<file path="src/rtl/ring_counter.sv">
// ring_counter: one-hot ring counter with binary hot-bit index, wrap pulse and one-hot error flag.
// Optional RING_SELF_CORRECT_EN: flag non-one-hot q and reload SEED on the next edge.
module ring_counter #(
    parameter int              WIDTH    = 4,
    parameter logic [WIDTH-1:0] SEED    = WIDTH'(1),
    parameter bit              DIR_LEFT = 1'b1
) (
    input  logic                     clk,
    input  logic                     reset,
    output logic [WIDTH-1:0]         q,
    output logic [$clog2(WIDTH)-1:0] pos,
    output logic                     wrap,
    output logic                     err
);
    localparam int PW = $clog2(WIDTH);
    localparam logic [PW-1:0] LAST = PW'(WIDTH - 1);

    function automatic logic [PW-1:0] idx(input logic [WIDTH-1:0] v);
        idx = '0;
        for (int i = 0; i < WIDTH; i++)
            if (v[i]) idx = PW'(i);
    endfunction

    localparam logic [PW-1:0] SEED_POS = idx(SEED);

    if (WIDTH < 2 || WIDTH > 32) begin : g_bad_width
        $error("ring_counter: WIDTH must be in 2..32");
    end
    if (SEED == '0 || (SEED & (SEED - 1'b1)) != '0) begin : g_bad_seed
        $error("ring_counter: SEED must be one-hot");
    end

    logic [WIDTH-1:0] rot, q_nxt;
    logic [PW-1:0]    pos_rot, pos_nxt;
    logic             wrap_nxt;

    always_comb begin
        rot     = DIR_LEFT ? {q[WIDTH-2:0], q[WIDTH-1]} : {q[0], q[WIDTH-1:1]};
        pos_rot = DIR_LEFT ? ((pos == LAST) ? '0 : pos + PW'(1))
                           : ((pos == '0) ? LAST : pos - PW'(1));
`ifdef RING_SELF_CORRECT_EN
        err      = $countones(q) != 1;
        q_nxt    = err ? SEED : rot;
        pos_nxt  = err ? SEED_POS : pos_rot;
        wrap_nxt = !err && rot == SEED;
`else
        err      = 1'b0;
        q_nxt    = rot;
        pos_nxt  = pos_rot;
        wrap_nxt = rot == SEED;
`endif
    end

    always_ff @(posedge clk or posedge reset)
        if (reset) begin
            q    <= SEED;
            pos  <= SEED_POS;
            wrap <= 1'b0;
        end else begin
            q    <= q_nxt;
            pos  <= pos_nxt;
            wrap <= wrap_nxt;
        end
endmodule

</file>
<file path="config.mk">
export PLATFORM = ihp-sg13g2
export DESIGN_NAME = ring_counter
export DESIGN_NICKNAME = d
export VERILOG_FILES = /design/src/rtl/ring_counter.sv
export SDC_FILE = /design/constraint.sdc
export NUM_CORES = 1
export LEC_CHECK = 0
export ABC_AREA = 0
export BUFFER_PORTS_ARGS = -buffer_cell sg13g2_buf_2
export CORE_AREA = 18 18 81 84
export DETAILED_ROUTE_END_ITERATION = 12
export DIE_AREA = 0 0 99 102
export PLACE_DENSITY = 0.31
export SLEW_MARGIN = 5
export SYNTH_ARGS = -nofsm -noshare
export SYNTH_HDL_FRONTEND = slang
export SYNTH_SLANG_ARGS = --single-unit
</file>
<file path="constraint.sdc">
create_clock -name clk -period 1.1 [get_ports clk]
set_input_delay 0.055 -clock clk [delete_from_list [all_inputs] [get_ports clk]]
set_output_delay 0.055 -clock clk [all_outputs]
set_load 0.05 [all_outputs]
</file>
Yosys cells after proc, flatten, opt, wreduce, memory -nomap -nowiden
Cells that the tools add are included.
{ "totals": {"register_bits": 7, "out_inout_bits": 8, "elab_cells": 7} }
{ "classes": {"muxes": 1, "eq_ne": 2, "addsub": 1} }
{ "op_table": {"columns": ["cell", "count"], "rows": [
  ["equality test 4 x 1 -> 1 bit (second input constant)", 1],
  ["adder 2 x 1 -> 2 bit (second input constant)", 1],
  ["equality test 2 bit (second input constant)", 1],
  ["two-way mux 2 bit", 1]
]} }

Logic depth before layout (Yosys ltp)
Gate-level depths: netlist (run 1).
{ "logic_depth": {"ltp_word": 2, "ltp_mapped": 2, "ltp_nobuf": 2} }

Worst setup path before layout (run 1)
No wires, ideal clock.
{ "synth_path": {"path_kind": "reg-to-reg", "start": "reg q[3]", "end": "reg wrap", "period_less_slack_ps": 625, "setup_time_ps": 140, "required_ps": 960, "t_arrival_ps": 485, "stages_incl_launch_ff": 3, "setup_slack_ps": 475, "path_cell_list": "dfrbpq_1 inv_2 nor4_2"} }
{ "synth_via": {"elab_chain_len": 1} }
{ "synth_rtl": {"columns": ["item", "line", "source"], "rows": [
  ["start, declared", "10", "output logic [WIDTH-1:0] q,"],
  ["start signal, assigned", "60", "q <= q_nxt;"],
  ["equality test 4 x 1 -> 1 bit", "50", "wrap_nxt = rot == SEED;"],
  ["net wrap_nxt", "35", "logic wrap_nxt;"],
  ["end signal, assigned", "62", "wrap <= wrap_nxt;"],
  ["end, declared", "12", "output logic wrap,"]
]} }
The timed path passes the listed nets, and every way through them passes these cells.

Worst setup path after layout (run 1)
{ "layout_path": {"start": "reg q[1]", "end": "out q[1]"} }
No word-level cell between the ends.

==> results of run 1 <==
-- cell type report --
| cell class | count | area, µm² | area share [%] |
|---|---|---|---|
| Tie cell | 1 | 7.258 | 1.404 |
| Timing Repair Buffer | 8 | 72.58 | 14.04 |
| Multi-Input combinational cell | 2 | 36.29 | 7.018 |
| Sequential cell | 7 | 342.9 | 66.32 |
| Clock buffer | 3 | 27.22 | 5.263 |
| Clock inverter | 1 | 5.443 | 1.053 |
| Inverter | 4 | 25.40 | 4.912 |
-- per-layer routing --
layer	up-vias	share of wire, %	track usage, %
Metal2	64	36	1.693
Metal4	0	0	0
Metal5	-	0	0
Metal3	0	64	3.010
Metal1	68	-	-
-- cell usage after synthesis, drive strengths merged --
cell type and instances:
dfrbpq 7, inv 4, buf 1, xor2 1, nor4 1, tielo 1
-- metrics by stage --
step / power [mW] / cell area (µm²)
after detailed placement: 0.3429 / 484.4
after global routing: 0.4701 / 517.1
after floorplan: 0.3416 / 419.1
final: 0.4517 / 517.1
after global placement: 0.3424 / 484.4
after CTS: 0.4554 / 517.1
-- worst max-delay path by stage --
stage                     end  slack (ns)  cells after the start
4_1_cts                  q[1]        0.51                      1
3_5_place_dp   wrap$_DFF_PP0_        0.61                      2
6_report                 q[1]        0.52                      1
2_1_floorplan  wrap$_DFF_PP0_        0.47                      2
5_1_grt                  q[1]        0.47                      1
3_3_place_gp   wrap$_DFF_PP0_        0.64                      2
-- cells in the final DEF, fill, tap and decap left out --
cell,instances
dfrbpq_1,7
inv_2,2
nor4_2,1
buf_2,11
inv_1,3
tielo,1
xor2_1,1
-- registers in the layout, indices dropped and copies added (netlist names) --
name,flops
q,4
pos,2
wrap,1
-- power breakdown --
group | internal [mW] | total [mW] | switching (mW)
logic | 0.00106 | 0.00787 | 0.00680
registers | 0.332 | 0.332 | 0
clock network | 0.0565 | 0.112 | 0.0556
total | 0.389 | 0.452 | 0.0625
-- cells by family after synthesis --
group / after synthesis
buffers and inverters: 5
other: 1
AND/OR/NAND/NOR: 1
flip-flops: 7
XOR/XNOR: 1
==> impl_metrics.json, run 1 <==
{
  "status": "completed",
  "fin_crit_sh_pct": 52.63,
  "n_antenna_cell": 0,
  "dpl.cell_count": 22,
  "whs_path_depth": 0,
  "critical_path_required_ns": 1.04,
  "grt_pass1_vias": 167,
  "slowest_delay_ns": 0.21,
  "synth_comb_area_leader": "buffers and inverters",
  "min-delay-start": "q[2]$_DFF_PP0_",
  "h-tree-depth": 1,
  "utilization_pct": 12.90,
  "maxCapViolations": 0,
  "clkSlewWorstSetupHoldPaths_ns": 0.04,
  "crit_type": "reg -> out",
  "crit_slowest_cell": "dfrbpq_1",
  "wirelength_um": 742,
  "grt_max_degree": 8,
  "r2r_slack_ns": 0.61,
  "ctsResizeCount": 0,
  "critPathTopFamily": "flip-flops",
  "yosys_warnings": 1,
  "worstSetupStartpointType": "flip-flop",
  "drc": 0,
  "critPathBufInv": 1,
  "worstHoldPathType": "reg -> reg",
  "synth-simple-area-share_pct": 5.195,
  "fin_skew_ns": 0.00007094,
  "ff2ff_path_depth": 2,
  "crit_start": "q[1]$_DFF_PP0_",
  "drt-metal2-wl_um": 270,
  "syn-num-nets": 17,
  "ys_seq_elements": 7,
  "synth.cell_area_um2": 419.1,
  "fill_cells": 303,
  "synth_cell_type_count": 7,
  "r2r_start": "q[3]$_DFF_PP0_",
  "first_pass_iters": 2,
  "die_w_um": 99,
  "powerDensity_mw_per_mm2": 873.5,
  "nets": 29,
  "finalSetupViolations": 0,
  "synthMuxAreaShare_pct": 0,
  "wl_per_cell_um": 28.54,
  "io_pins": 10,
  "layout_setup_ws_ns": 0.5211,
  "cts-root-buf": "buf_2",
  "tightest_slew_ns": 0.1921,
  "synth-compound-area-share_pct": 0,
  "synth_top_area_cell": "dfrbpq_1",
  "dr_wl_metal4_um": 0,
  "syn_area_per_cell_um2": 27.94,
  "die_h_um": 102,
  "worst_hold_slack_ns": 0.2358,
  "rsz0062_at_grt": "false",
  "rr_endpoint": "wrap$_DFF_PP0_",
  "crit_arrival_ns": 0.52,
  "core_mm2": 0.004010,
  "drv_fanout": 0,
  "die_area_mm2": 0.01010,
  "area_growth_pct": 23.38,
  "gp_congestion": 0.5094,
  "p_leak_nw": 218.9,
  "post-route-min-period_ns": 0.5789,
  "synthCells": 15,
  "endpoint_kind": "primary output",
  "postCtsSetupBuffers": 0,
  "report.final.slew_viol_count": 0,
  "yosysSeqAreaShare_pct": 81.82,
  "start_util_pct": 10.45,
  "antenna_found_initial": 0,
  "final.setup.tns_ns": 0,
  "cts_tree": "built",
  "antenna_left": 0,
  "grt_remaining_overflow": 0,
  "rows": 17,
  "nWellTaps": 0,
  "cts.sinks": 7,
  "dp_hpwl_um": 608.2,
  "cts_buffers": 3,
  "num_vias": 132,
  "max_slew_margin_pct": 92.34,
  "synthXorXnorAreaFrac_pct": 3.463,
  "metal3_length_um": 472,
  "hold_end": "q[3]$_DFF_PP0_",
  "layoutNonFillerInstCount": 26,
  "synth_top_area_share_pct": 81.82,
  "drive_gt1_share_pct": 53.85,
  "grt_use_total_pct": 1.220,
  "synth_area_leaders": "dfrbpq_1 82%, nor4_2 5.2%, inv_2 3.5%, xor2_1 3.5%, inv_1 2.6%",
  "max_freq_mhz": 1727,
  "worstPathMaxFanout": 3,
  "crit_chain": "buf_2",
  "grt_pass1_wl_mm": 1.108,
  "clk_latency_ns": 0.15,
  "hold_viol": 0,
  "drtIter0Drc": 7,
  "portBuffers": 8,
  "post-place-ws_ns": 0.6146,
  "viasPerCell": 5.077,
  "cts_max_path_buffers": 2,
  "ctsHoldBuffers": 0,
  "peakVddDrop_v": 0.003268
}
Power figures use the tool's default switching activity.
==> inputs of run 2 (changes only) <==
ABC_AREA = 1   (was 0)
PLACE_DENSITY = 0.32   (was 0.31)
clock period = 0.8 ns   (was 1.1 ns; I/O delays follow)
==> impl_metrics.json, run 2 <==
{
  "p_total_mw": 0.6186,
  "ys_seq_elements": 7,
  "cts_buffers": 3,
  "start_util_pct": 11.09,
  "final_cell_mix": "11 x buf_2, 7 x dfrbpq_1, 5 x inv_1",
  "nWellTaps": 0,
  "gp_congestion": 0.5117,
  "status": "completed",
  "viasPerCell": 4.467,
  "hold_viol": 0,
  "synthCells": 19,
  "num_vias": 134,
  "drtIter0Drc": 9,
  "report.final.slew_viol_count": 0,
  "synth_common_cells": "7 x dfrbpq_1, 4 x inv_1, 2 x nand2_2",
  "yosysSeqAreaShare_pct": 77.14,
  "postCtsSetupBuffers": 0,
  "io_pins": 10,
  "critPathTopFamily": "flip-flops",
  "top_register": "q",
  "r2r_start": "q[3]$_DFF_PP0_",
  "synth-main-ff-cell": "dfrbpq_1",
  "largest_register_ffs": 4,
  "rows": 17,
  "crit_slowest_cell": "dfrbpq_1",
  "peakVddDrop_v": 0.002646,
  "n_antenna_cell": 0,
  "grt_max_degree": 8,
  "fin_area_um2": 542.5,
  "grt_pass1_wl_mm": 1.101,
  "dr_wl_metal4_um": 0,
  "antenna_found_initial": 0,
  "ff2ff_path_depth": 2,
  "clkSlewWorstSetupHoldPaths_ns": 0.04,
  "syn-num-nets": 21,
  "grt_use_total_pct": 1.210,
  "worstHoldPathType": "reg -> reg",
  "die_w_um": 99,
  "cts-root-buf": "buf_2",
  "drt-metal2-wl_um": 200,
  "post-place-ws_ns": 0.3718,
  "critical_path_required_ns": 0.76,
  "fin_crit_sh_pct": 71.07,
  "placed_area_um2": 509.8,
  "drive_gt1_share_pct": 53.33,
  "tightest_slew_ns": 0.1910,
  "nets": 33,
  "reg_top3": "q (4), pos (2), wrap (1)",
  "wl_per_cell_um": 22.53,
  "p_leak_nw": 217.3,
  "r2r_slack_ns": 0.36,
  "final_common_cell": "buf_2",
  "core_mm2": 0.004010,
  "post-route-min-period_ns": 0.5685,
  "maxCapViolations": 0,
  "metal3_length_um": 475,
  "clk_latency_ns": 0.15,
  "fin_skew_ns": 0.0008680,
  "max_slew_margin_pct": 92.38,
  "endpoint_kind": "primary output",
  "crit_type": "reg -> out",
  "worstSetupStartpointType": "flip-flop",
  "yosys_warnings": 1,
  "portBuffers": 8,
  "final.setup.tns_ns": 0,
  "ctsHoldBuffers": 0,
  "dp_hpwl_um": 546.7,
  "utilization_pct": 13.53,
  "rr_endpoint": "wrap$_DFF_PP0_",
  "critPathBufInv": 1,
  "syn_area_per_cell_um2": 23.40,
  "cts_max_path_buffers": 2,
  "grt_pass1_vias": 169,
  "synth.cell_area_um2": 444.5,
  "synth_area_leaders": "dfrbpq_1 77%, inv_1 4.9%, nand2_2 4.9%, xor2_1 3.3%, inv_4 2.4%",
  "ctsResizeCount": 0,
  "layout_setup_ws_ns": 0.2315,
  "wirelength_um": 676,
  "slowest_delay_ns": 0.22,
  "fill_cells": 301,
  "synth.most_common_cell": "dfrbpq_1",
  "synth_cell_type_count": 9,
  "finalSetupViolations": 0,
  "die_h_um": 102,
  "antenna_left": 0,
  "regArea_um2": 342.9,
  "die_area_mm2": 0.01010,
  "grt_remaining_overflow": 0,
  "area_growth_pct": 22.04,
  "cts.sinks": 7,
  "synth_top_area_share_pct": 77.14,
  "crit_arrival_ns": 0.53,
  "max_freq_mhz": 1759,
  "whs_path_depth": 0,
  "hold_end": "q[2]$_DFF_PP0_",
  "rsz0062_at_grt": "false",
  "first_pass_iters": 3,
  "crit_chain": "buf_2",
  "min-delay-start": "q[1]$_DFF_PP0_",
  "worstPathMaxFanout": 3,
  "drc": 0,
  "cts_tree": "built",
  "crit_start": "q[2]$_DFF_PP0_",
  "powerDensity_mw_per_mm2": 1140,
  "synth_top_area_cell": "dfrbpq_1",
  "drv_fanout": 0,
  "multi_input_area_um2": 47.17,
  "h-tree-depth": 1
}
==> run 2: per-layer routing <==
metal | GRT usage (%) | part of all wire, % | vias up
Metal3 | 3.122 | 70 | 0
Metal1 | - | - | 76
Metal2 | 1.504 | 30 | 58
Metal5 | 0 | 0 | -
Metal4 | 0 | 0 | 0
==> run 2: worst max-delay path by stage <==
stage / end / slack, ns / cells after the start
finish: q[2] / 0.23 / 1
global placement: q[1]$_DFF_PP0_ / 0.35 / 2
floorplan: pos[1]$_DFF_PP0_ / 0.21 / 1
detailed placement: q[2]$_DFF_PP0_ / 0.37 / 2
global route: q[2] / 0.17 / 1
CTS: q[2] / 0.22 / 1
==> run 2: power by group <==
| part | internal [mW] | switching (mW) | total, mW |
|---|---|---|---|
| sequential | 0.456 | 0 | 0.456 |
| combinational | 0.00145 | 0.00921 | 0.0107 |
| clock | 0.0775 | 0.0741 | 0.152 |
==> run 2: through the flow <==
step                      instances  hold WS, ns
after CTS                        30       0.2418
after floorplan                  19       0.2573
after global routing             30       0.2461
final                            30       0.2387
after detailed placement         26       0.2248
after global placement           26       0.2293
==> run 2: final cells by class <==
class                           instances  area share (%)
Clock buffer                            3           5.017
Tie cell                                1           1.338
Multi-Input combinational cell          4           8.696
Inverter                                6           7.358
Clock inverter                          1           1.003
Sequential cell                         7           63.21
Timing Repair Buffer                    8           13.38
==> run 2: cells by family (layout without fill, tap and decap cells) <==
logic type    after synthesis  in the layout  synth area share (%)
other cells                 1              1                 1.633
buf+inv                     7             18                 10.61
flops                       7              7                 77.14
xor+xnor                    1              1                 3.265
simple gates                3              3                 7.347
